<file path="src/rtl/param_counter.sv">
`timescale 1ns/1ps
// Purpose : programmable-width up/down counter with modulo limit, wrap/saturate mode,
//           synchronous clear/load, enable prescaler, terminal pulse and sticky flags.
// Latency : out/terminal/flags update on the same clock edge that samples the step.
// Backpressure: none; every edge is accepted.
// Ports   : clock, reset (async, active-high) | clear, load, load_value, enable, up_down
//           -> out (count), terminal (1-cycle pulse), overflow/underflow (sticky).
module param_counter #(
  parameter int WIDTH     = 8,
  parameter int MAX_COUNT = 2**WIDTH-1,
  parameter bit SATURATE  = 1'b0,
  parameter int PRESCALE  = 1
) (
  input  logic             clock,
  input  logic             reset,
  input  logic             clear,
  input  logic             load,
  input  logic [WIDTH-1:0] load_value,
  input  logic             enable,
  input  logic             up_down,
  output logic [WIDTH-1:0] out,
  output logic             terminal,
  output logic             overflow,
  output logic             underflow
);

  localparam logic [WIDTH-1:0] MAX_V  = WIDTH'(MAX_COUNT);
  // Prescaler needs at least one bit even when PRESCALE==1 (it then stays at 0).
  localparam int               PW     = (PRESCALE > 1) ? $clog2(PRESCALE) : 1;
  localparam logic [PW-1:0]    P_LAST = PW'(PRESCALE - 1);

  logic [WIDTH-1:0] out_q, out_d;
  logic [PW-1:0]    p_q, p_d;
  logic             term_q, term_d;
  logic             ovf_q, ovf_d;
  logic             unf_q, unf_d;

  always_comb begin
    out_d  = out_q;
    p_d    = p_q;
    term_d = 1'b0;
    ovf_d  = ovf_q;
    unf_d  = unf_q;

    if (clear) begin
      out_d = '0;
      p_d   = '0;
      ovf_d = 1'b0;
      unf_d = 1'b0;
    end else if (load) begin
      // Enable tick in the same cycle is dropped: prescaler restarts from 0.
      out_d = (load_value > MAX_V) ? MAX_V : load_value;
      p_d   = '0;
    end else if (enable) begin
      if (p_q != P_LAST) begin
        p_d = p_q + 1'b1;
      end else begin
        p_d = '0;
        if (up_down) begin
          if (out_q == MAX_V) begin
            term_d = 1'b1;
            ovf_d  = 1'b1;
            out_d  = SATURATE ? out_q : '0;
          end else begin
            out_d = out_q + 1'b1;
          end
        end else begin
          if (out_q == '0) begin
            term_d = 1'b1;
            unf_d  = 1'b1;
            out_d  = SATURATE ? out_q : MAX_V;
          end else begin
            out_d = out_q - 1'b1;
          end
        end
      end
    end
  end

  always_ff @(posedge clock or posedge reset) begin
    if (reset) begin
      out_q  <= '0;
      p_q    <= '0;
      term_q <= 1'b0;
      ovf_q  <= 1'b0;
      unf_q  <= 1'b0;
    end else begin
      out_q  <= out_d;
      p_q    <= p_d;
      term_q <= term_d;
      ovf_q  <= ovf_d;
      unf_q  <= unf_d;
    end
  end

  assign out       = out_q;
  assign terminal  = term_q;
  assign overflow  = ovf_q;
  assign underflow = unf_q;

endmodule

</file>
<file path="config.mk">
export PLATFORM = ihp-sg13g2
export DESIGN_NAME = param_counter
export DESIGN_NICKNAME = d
export VERILOG_FILES = /design/src/rtl/param_counter.sv
export SDC_FILE = /design/constraint.sdc
export NUM_CORES = 1
export LEC_CHECK = 0
export CORE_AREA = 18 18 81 84
export CTS_BUF_LIST = sg13g2_buf_2
export DETAILED_ROUTE_END_ITERATION = 8
export DIE_AREA = 0 0 99 102
export DONT_BUFFER_PORTS = 1
export GPL_TIMING_DRIVEN = 0
export PLACE_DENSITY = 0.5
export SYNTH_ARGS = -nofsm -noshare
export SYNTH_HDL_FRONTEND = slang
export SYNTH_SLANG_ARGS = --single-unit
</file>
<file path="constraint.sdc">
create_clock -name clock -period 1.4 [get_ports clock]
set_input_delay 0.28 -clock clock [delete_from_list [all_inputs] [get_ports clock]]
set_output_delay 0.28 -clock clock [all_outputs]
set_load 0.02 [all_outputs]
</file>
Yosys cells after proc, flatten, opt, wreduce, memory -nomap -nowiden --
Cells that the tools add are included.
Storage, ports and cells: word-level logic and storage cells 52, input port bits 14, register bits 12, bits in writable memories 0, bits in read-only memories 0, output and inout port bits 11, memories 0, latch bits 0
Operators by class: multipliers 0, bitwise operators 0, add/subtract/negate cells 3, eq/ne operators 5, div/mod/pow operators 0, shift operators 0, order comparisons 0, reductions and logical operators 9, mux-type cells 30
Operators with widths (count):
- $mux W8 | 7
- $mux W1 | 23
- $reduce_and A5 Y1 | 2
- $add A8 B1 Y8 const B | 1
- $eq A8 B8 Y1 const B | 1
- $logic_not A8 Y1 | 1
- $reduce_bool A2 Y1 | 4
- $sub A8 B1 Y8 const B | 1
- $ne A2 B2 Y1 const B | 3
- $ne A3 B3 Y1 const B | 1
- $reduce_bool A3 Y1 | 1
- $reduce_and A2 Y1 | 1
- $add A1 B1 Y1 const B | 1

Depth between registers and ports, before layout --
Gate-level depths: netlist (run 1).
depth after elaboration 7, depth in mapped cells 5, mapped depth without buffers 4

Worst setup path before layout (run 1) --
OpenSTA, ideal clock, no wires.
kind reg-to-reg, from register out_q[0] (netlist: out[0]), to register out_q[6] (netlist: out[6]), path slack 0.368 ns, stages on the path, launching flop included 6, data required time 1.282 ns, data arrival time 0.914 ns, period minus slack after synthesis 1.032 ns, path buffers 1, library setup time 0.118 ns, path through dfrbpq_1 -> and4_2 -> buf_2 -> a22oi_1 -> or4_1 -> and4_1
Between the ends: cells in the longest elaborated chain, start to end 7, elaborated cells between the ends (all ways) 11, classes of those cells add/sub (2); eq/ne (1); mux (7); reduce/logical (1)
Ends and longest elaborated chain:
- start, declared | RTL line 32 | logic [WIDTH-1:0] out_q, out_d;
- start signal, assigned | RTL line 88 | out_q <= out_d;
- $sub A8 B1 Y8, or another cell as far along | RTL line 73 | out_d = out_q - 1'b1;
- $mux W8 (on tied branches) | RTL line 68, 60
- $mux W8 (*) | RTL line 59 | if (up_down) begin
- $mux W8 (*) | RTL line 55 | if (p_q != P_LAST) begin
- $mux W8 (*) | RTL line 54 | end else if (enable) begin
- $mux W8 (*) | RTL line 50 | end else if (load) begin
- $mux W8 (*) | RTL line 45 | if (clear) begin
Mark *: on every way between the ends. The rest lies on a longest branch, timed or not. The select of a mux whose other input is x is not followed. A chain may end at the register's enable or synchronous reset.

Worst setup path after layout (run 1) --
from register out_q[3] (netlist: out[3]), to register out_q[6] (netlist: out[6])
Same word-level chain as after synthesis.

==> results of run 1 <==
-- sequential cells by signal, summed over array words and instances (netlist names) --
name and flops:
overflow 1, terminal 1, out 8, underflow 1
-- path summary, 6_finish.rpt --
check	endpoint	slack, ns	from	depth (start not counted)
min in group asynchronous	overflow	0.30	reset	1
worst min register to register	overflow	0.36	overflow	2
max in group asynchronous	out[4]	0.77	reset	2
worst max register to register	out[6]	0.23	out[3]	6
worst max-delay path	out[6]	0.23	out[3]	6
worst min-delay path	out[0]	0.22	load_value[0]	2
-- metrics by stage --
step,instance area [um2],setup slack (ns),instances,utilization,power [mW]
after CTS,1400,0.234,96,0.348,0.675
after detailed placement,1360,0.251,92,0.340,0.562
after global routing,1400,0.135,96,0.348,0.700
after floorplan,1330,0.368,87,-,0.537
after global placement,1330,0.283,87,0.331,0.555
final,1400,0.227,96,0.348,0.667
-- layer usage --
metal   wire length, um  vias to the layer above  share of wire
Metal1                -                      338              -
Metal2             1650                      294           0.58
Metal3             1140                        8           0.40
Metal4               36                        0          0.013
Metal5                0                        -              0
-- logic make-up after synthesis --
| kind of cell | count (synthesis) |
|---|---|
| multiplexers | 1 |
| AO/OA/AOI/OAI | 18 |
| flip-flops | 11 |
| XOR/XNOR | 5 |
| buffers and inverters | 12 |
| AND/OR/NAND/NOR | 40 |
-- critical path: cells and delay by family, from the launching register on --
| kind | cells | cell delay [ns] |
|---|---|---|
| AND/OR/NAND/NOR | 2 | 0.32 |
| buffers and inverters | 2 | 0.27 |
| flip-flops | 1 | 0.26 |
| AO/OA/AOI/OAI | 2 | 0.21 |
-- power by group --
group          internal [mW]  switching [mW]  total, mW
registers              0.443          0.0310      0.474
logic                 0.0361          0.0423     0.0784
clock network         0.0451          0.0696      0.115
-- placed cells by master (no fill, tap or decap), drive strengths merged --
cell	instances
a21oi	7
a22oi	5
and2	2
and3	1
and4	4
buf	12
dfrbpq	11
inv	9
mux2	1
nand2	4
nand2b	3
nand3	5
nand3b	1
nand4	1
nor2	6
nor2b	2
nor3	2
nor4	3
o21ai	6
or3	3
or4	3
xnor2	2
xor2	3
-- final cells by class --
type | instances | area (um2)
Multi-Input combinational cell | 64 | 700
Fill cell | 274 | 2610
Clock inverter | 1 | 5.44
Timing Repair Buffer | 5 | 36.3
Buffer | 4 | 45.4
Clock buffer | 3 | 27.2
Inverter | 8 | 43.5
Sequential cell | 11 | 539
==> results.sh, run 1 <==
export IMPL_hold_class="in -> reg"
export IMPL_powerDensity_nw_per_um2=478
export IMPL_start_util=0.331
export IMPL_hpwl_um=2250
export IMPL_yosysTopAreaCell="dfrbpq_1"
export IMPL_yosys_mux_area_fraction=0.0150
export IMPL_clock_path_buffers=2
export IMPL_post_drt_wl_per_cell_um=29.5
export IMPL_layout_nets=111
export IMPL_tritoncts="done"
export IMPL_gr_max_usage_layer="Metal2"
export IMPL_slew_violations=0
export IMPL_report_final_hold_viol_count=0
export IMPL_synth_top_cell_area_share=0.406
export IMPL_grt_pass1_vias=631
export IMPL_die_height_um=102
export IMPL_synth_compound_area_frac=0.134
export IMPL_numCtsBuffers=3
export IMPL_drv_fanout=0
export IMPL_drc=0
export IMPL_grt_usage=0.0416
export IMPL_path_clk_slew_ns=0.07
export IMPL_synth_comb_area_leader="simple AND/OR/NAND/NOR gates"
export IMPL_grt_start_max_net_pins=9
export IMPL_use_metal4=0
export IMPL_critPathMaxFanout=8
export IMPL_antenna_found_initial=0
export IMPL_ant_nets=0
export IMPL_firstDrtPassIters=4
export IMPL_worst_pin_slew_ns=0.287
export IMPL_drtIter0Drc=63
export IMPL_drive_gt1_frac=0.125
export IMPL_drt_total_wl_um=2830
export IMPL_syn_to_final_growth_pct=5.19
export IMPL_seq_area_frac_synth=0.406
export IMPL_syn_area_um2=1330
export IMPL_crit_path_top_delay_cell="dfrbpq_1"
export IMPL_synth_most_common_cell="dfrbpq_1"
export IMPL_pin_count=25
export IMPL_clock_skew_final_ns=0.00155
export IMPL_netlist_top_cells_area="dfrbpq_1 41%, a21oi_1 4.1%, o21ai_1 4.1%"
export IMPL_cts_resized=0
export IMPL_synth_simple_area_share=0.324
export IMPL_use_metal2=0.115
export IMPL_period_share=0.838
export IMPL_synth_nets=101
export IMPL_max_freq_mhz=853
export IMPL_slew_headroom=0.886
export IMPL_cp_cell_sequence="buf_4 -> buf_1 -> and3_1 -> a22oi_1 -> o21ai_1 -> and4_1"
export IMPL_synth_cell_types=30
export IMPL_grt_pass1_wl_um=4490
export IMPL_insertion_delay_ns=0.17
export IMPL_required_ns=1.45
export IMPL_synth_ff_type="dfrbpq_1"
export IMPL_outcome="finished clean"
export IMPL_clock_sinks=11
export IMPL_ys_warn_count=1
export IMPL_post_synth_cell_area_avg_um2=15.3
export IMPL_finalSetupViolCount=0
export IMPL_holdBufCountCts=0
export IMPL_post_route_min_period_ns=1.17
export IMPL_max_cap_violations=0
export IMPL_antenna_cells=0
export IMPL_ys_top_cells_by_count="11 x dfrbpq_1, 8 x inv_1, 6 x a21oi_1, 6 x nor2_1, 6 x o21ai_1"
export IMPL_worst_setup_path_type="reg -> reg"
export IMPL_fp_coreArea_um2=4010
export IMPL_critPathLaunchType="register"
export IMPL_grt_overflow_total=0
export IMPL_die_w_um=99
export IMPL_vias=640
export IMPL_peakVddDrop_mv=1.75
export IMPL_holdWs_ns=0.220
export IMPL_num_tap_cells=0
export IMPL_cts_htree_levels=1
export IMPL_root_buffer="buf_2"
export IMPL_netlist_instances=87
export IMPL_cp_data_arrival_time_ns=1.23
export IMPL_cts_setup_buffers=0
export IMPL_tns_ns=0
export IMPL_gpl_final_weighted_congestion=0.476
export IMPL_cp_slowest_stage_delay_ns=0.26
export IMPL_rsz0062_at_grt="no"
export IMPL_grtUsagemetal3=0.0572
export IMPL_synthXorXnorAreaFrac=0.0547
export IMPL_synth_seq_cells=11
export IMPL_vias_per_cell=6.67
export IMPL_portBuffers=0
export IMPL_worstSetupEndpointType="register"
export IMPL_dieArea_um2=10100
export IMPL_row_count=17
export IMPL_p_leak_nw=166
No activity file was read; power rests on OpenSTA's default activity.
==> run 2: changes to the inputs <==
clock period = 1.1 ns   (was 1.4 ns; I/O delays follow)
==> results.sh, run 2 (synthesis results as in run 1) <==
export IMPL_clock_skew_final_ns=0.00154
export IMPL_drtIter0Drc=47
export IMPL_hpwl_um=2250
export IMPL_post_route_min_period_ns=1.07
export IMPL_drt_total_wl_um=2880
export IMPL_powerDensity_nw_per_um2=602
export IMPL_cts_htree_levels=1
export IMPL_slew_violations=0
export IMPL_vias=652
export IMPL_gpl_final_weighted_congestion=0.476
export IMPL_max_freq_mhz=934
export IMPL_crit_path_top_delay_cell="dfrbpq_2"
export IMPL_clock_sinks=11
export IMPL_grt_usage=0.0415
export IMPL_tritoncts="done"
export IMPL_ant_nets=0
export IMPL_layout_nets=111
export IMPL_fp_coreArea_um2=4010
export IMPL_insertion_delay_ns=0.17
export IMPL_grt_overflow_total=0
export IMPL_cp_slowest_stage_delay_ns=0.26
export IMPL_antenna_cells=0
export IMPL_slew_headroom=0.896
export IMPL_critPathLaunchType="register"
export IMPL_holdBufCountCts=0
export IMPL_dieArea_um2=10100
export IMPL_finalSetupViolCount=0
export IMPL_outcome="finished clean"
export IMPL_worst_setup_path_type="reg -> reg"
export IMPL_antenna_found_initial=0
export IMPL_drive_gt1_frac=0.188
export IMPL_die_height_um=102
export IMPL_largest_register_ffs=8
export IMPL_p_leak_nw=165
export IMPL_path_clk_slew_ns=0.07
export IMPL_final_util=0.358
export IMPL_critPathBufInv=1
export IMPL_grt_start_max_net_pins=9
export IMPL_report_final_hold_viol_count=0
export IMPL_post_drt_wl_per_cell_um=30.0
export IMPL_worst_pin_slew_ns=0.262
export IMPL_required_ns=1.15
export IMPL_worstSetupEndpointType="register"
export IMPL_peakVddDrop_mv=2.73
export IMPL_final_common_cell="inv_1"
export IMPL_portBuffers=0
export IMPL_num_tap_cells=0
export IMPL_drv_fanout=0
export IMPL_hold_class="in -> reg"
export IMPL_firstDrtPassIters=4
export IMPL_rsz0062_at_grt="yes"
export IMPL_grt_pass1_vias=631
export IMPL_cp_cell_sequence="nor4_2 -> buf_1 -> o21ai_1 -> or4_1 -> nand3_1"
export IMPL_grt_pass1_wl_um=4480
export IMPL_rrSetupSlack_ns=0.03
export IMPL_start_util=0.331
export IMPL_drc=0
export IMPL_die_w_um=99
export IMPL_wl_metal2_um=1670
export IMPL_critPathMaxFanout=6
export IMPL_numCtsBuffers=3
export IMPL_pin_count=25
export IMPL_wl_metal4_um=38
export IMPL_period_share=0.973
export IMPL_route_metal3_wl_um=1170
export IMPL_row_count=17
export IMPL_cpLargestDelayFamily="simple AND/OR/NAND/NOR gates"
export IMPL_cp_data_arrival_time_ns=1.13
export IMPL_syn_to_final_growth_pct=8.20
export IMPL_root_buffer="buf_2"
export IMPL_clock_path_buffers=2
export IMPL_finalPower_mw=0.866
export IMPL_max_cap_violations=0
export IMPL_vias_per_cell=6.79
## run 2: changes by cell type in the layout (fill, tap and decap cells not counted)
cell	previous run	this run
buf_8	0	2
nor3_2	1	2
dfrbpq_1	11	6
buf_4	2	1
nor3_1	1	0
buf_2	4	3
dfrbpq_2	0	5
## run 2: timing repair
| action | CTS | global route |
|---|---|---|
| setup buffers | 0 | 1 |
| pin swaps | 0 | 4 |
| cloned | 0 | 0 |
| endpoints found under the setup margin | 6 | 5 |
| resized for setup | 5 | 5 |
## run 2: per-layer routing
layer	up-vias	share of wire	GRT usage
Metal5	-	0	0
Metal4	0	0.013	0
Metal3	10	0.41	0.0572
Metal2	302	0.58	0.115
Metal1	340	-	-
## run 2: layout make-up
| type | instances | area, um2 |
|---|---|---|
| plain buffers | 3 | 45.4 |
| inverters | 8 | 43.5 |
| multi-input cells | 64 | 708 |
| clock inverters | 1 | 5.44 |
| flip-flops and latches | 11 | 548 |
| fillers | 272 | 2570 |
| repair buffers | 6 | 59.9 |
| clock buffers | 3 | 27.2 |
## run 2: final timing paths
check                      endpoint  depth (start not counted)           from
min reg2reg                overflow                          2       overflow
min in group asynchronous  overflow                          1          reset
max                          out[3]                          5         out[1]
max reg2reg                  out[3]                          5         out[1]
max in group asynchronous    out[5]                          2          reset
min                          out[0]                          2  load_value[0]
## run 2: per-stage QoR
stage	cells	setup WS, ns	setup TNS (ns)	cell area, um2	hold WS [ns]
after detailed placement	92	-0.0492	-0.162	1360	0.345
after floorplan	87	0.0678	0	1330	0.326
after CTS	96	0.0144	0	1410	0.159
after global routing	96	-0.0267	-0.0425	1440	0.148
final	96	0.0293	0	1440	0.159
after global placement	87	-0.0173	-0.0346	1330	0.335
## run 2: where the power goes
part / internal (mW) / total [mW] / switching, mW
clock: 0.0574 / 0.147 / 0.0891
sequential: 0.569 / 0.609 / 0.0404
combinational: 0.0544 / 0.110 / 0.0557
total: 0.680 / 0.866 / 0.185
## run 2: worst reg2reg max path, stage delays in order, from the launching register on
cell and delay, ns:
dfrbpq_2 0.26, nor4_2 0.26, buf_1 0.14, o21ai_1 0.08, or4_1 0.17, nand3_1 0.04
==> run 3: changes to the inputs <==
SETUP_SLACK_MARGIN = 0.3   (was not set)
==> results.sh, run 3 (synthesis results as in run 1) <==
export IMPL_r2r_end="out[6]"
export IMPL_clock_skew_final_ns=0.00906
export IMPL_path_clk_slew_ns=0.07
export IMPL_antenna_found_initial=0
export IMPL_clock_sinks=11
export IMPL_tritoncts="done"
export IMPL_peakVddDrop_mv=3.13
export IMPL_required_ns=1.14
export IMPL_fp_coreArea_um2=4010
export IMPL_die_w_um=99
export IMPL_fillers=278
export IMPL_hold_class="in -> reg"
export IMPL_wl_metal4_um=110
export IMPL_layout_nets=117
export IMPL_firstDrtPassIters=4
export IMPL_final_area_um2=1510
export IMPL_wl_metal2_um=1610
export IMPL_antenna_cells=0
export IMPL_syn_to_final_growth_pct=13.4
export IMPL_drt_total_wl_um=2970
export IMPL_post_route_min_period_ns=1.04
export IMPL_p_leak_nw=159
export IMPL_worst_pin_slew_ns=0.258
export IMPL_worstRegToRegCells=5
export IMPL_grt_usage=0.0429
export IMPL_start_util=0.331
export IMPL_outcome="finished clean"
export IMPL_vias_per_cell=6.67
export IMPL_use_metal4=0.00235
export IMPL_post_drt_wl_per_cell_um=29.1
export IMPL_insertion_delay_ns=0.17
export IMPL_largest_register_ffs=8
export IMPL_grtUsagemetal3=0.0650
export IMPL_numCtsBuffers=3
export IMPL_cp_data_arrival_time_ns=1.08
export IMPL_gpl_final_weighted_congestion=0.489
export IMPL_critPathLaunchType="register"
export IMPL_drc=0
export IMPL_worstSetupEndpointType="register"
export IMPL_tns_ns=0
export IMPL_grt_overflow_total=0
export IMPL_clock_path_buffers=2
export IMPL_hpwl_um=2240
export IMPL_period_share=0.943
export IMPL_final_common_cell="buf_1"
export IMPL_use_metal2=0.109
export IMPL_drive_gt1_frac=0.206
export IMPL_grt_pass1_wl_um=4520
export IMPL_vias=680
export IMPL_powerDensity_nw_per_um2=575
export IMPL_num_tap_cells=0
export IMPL_slew_violations=0
export IMPL_finalPower_mw=0.865
export IMPL_crit_start="out[1]"
export IMPL_worst_setup_path_type="reg -> reg"
export IMPL_pin_count=25
export IMPL_stdcell_count=102
export IMPL_holdBufCountCts=0
export IMPL_portBuffers=0
export IMPL_rrSetupSlack_ns=0.06
export IMPL_die_height_um=102
export IMPL_root_buffer="buf_2"
export IMPL_mostFrequentLayoutCells="10 x buf_1, 9 x inv_1, 7 x dfrbpq_1"
export IMPL_slew_headroom=0.897
export IMPL_drv_fanout=0
export IMPL_grt_start_max_net_pins=9
export IMPL_max_cap_violations=0
export IMPL_drtIter0Drc=52
export IMPL_max_freq_mhz=964
export IMPL_critPathMaxFanout=6
export IMPL_route_metal3_wl_um=1250
export IMPL_final_util=0.376
export IMPL_row_count=17
export IMPL_finalSetupViolCount=0
export IMPL_ant_nets=0
export IMPL_crit_path_end="out[6]"
export IMPL_gr_max_usage_layer="Metal2"
export IMPL_dieArea_um2=10100
export IMPL_placed_area_um2=1400
export IMPL_report_final_hold_viol_count=0
export IMPL_grt_pass1_vias=648
export IMPL_placed_cells=92
export IMPL_rsz0062_at_grt="yes"
export IMPL_worstReg2RegStart="out[1]"
export IMPL_cts_htree_levels=1
run 3: timing repair:
item,in CTS,in global routing
pin swaps,9,4
setup endpoints to repair,9,10
setup buffers,5,1
resized for setup,4,2
run 3: cell type report:
type                       count  area, um2  area share
sequential                    11        546       0.363
buffer                         4       68.9      0.0458
inverter                       8       43.5      0.0289
timing repair buffer          11       98.0      0.0651
multi-input combinational     64        717       0.476
clock buffer                   3       27.2      0.0181
clock inverter                 1       5.44     0.00361
run 3: per-layer routing:
| metal | vias to the layer above | part of all wire |
|---|---|---|
| Metal1 | 352 | - |
| Metal2 | 314 | 0.54 |
| Metal3 | 14 | 0.42 |
| Metal4 | 0 | 0.037 |
| Metal5 | - | 0 |
run 3: critical path, stage by stage, from the launching register on:
cell      delay, ns
dfrbpq_2       0.27
and4_2         0.21
buf_8          0.08
a22oi_1        0.08
o21ai_1        0.11
and4_1         0.17
run 3: power by group:
| group | switching (mW) | internal [mW] |
|---|---|---|
| clock | 0.0831 | 0.0573 |
| sequential | 0.0400 | 0.568 |
| combinational | 0.0581 | 0.0587 |
run 3: per-stage QoR:
| step | hold WS (ns) | worst slack, ns |
|---|---|---|
| after global placement | 0.332 | 0.0685 |
| after CTS | 0.153 | 0.0533 |
| after global routing | 0.157 | -0.00288 |
| after floorplan | 0.326 | 0.159 |
| final | 0.162 | 0.0631 |
| after detailed placement | 0.340 | 0.00757 |
run 3: worst min-delay path by stage:
stage | from | endpoint | cells after the start
global placement | load_value[0] | out[0] | 2
global route | load_value[0] | out[0] | 2
finish | load_value[0] | out[0] | 2
CTS | load_value[0] | out[0] | 2
floorplan | overflow | overflow | 2
detailed placement | load_value[0] | out[0] | 2
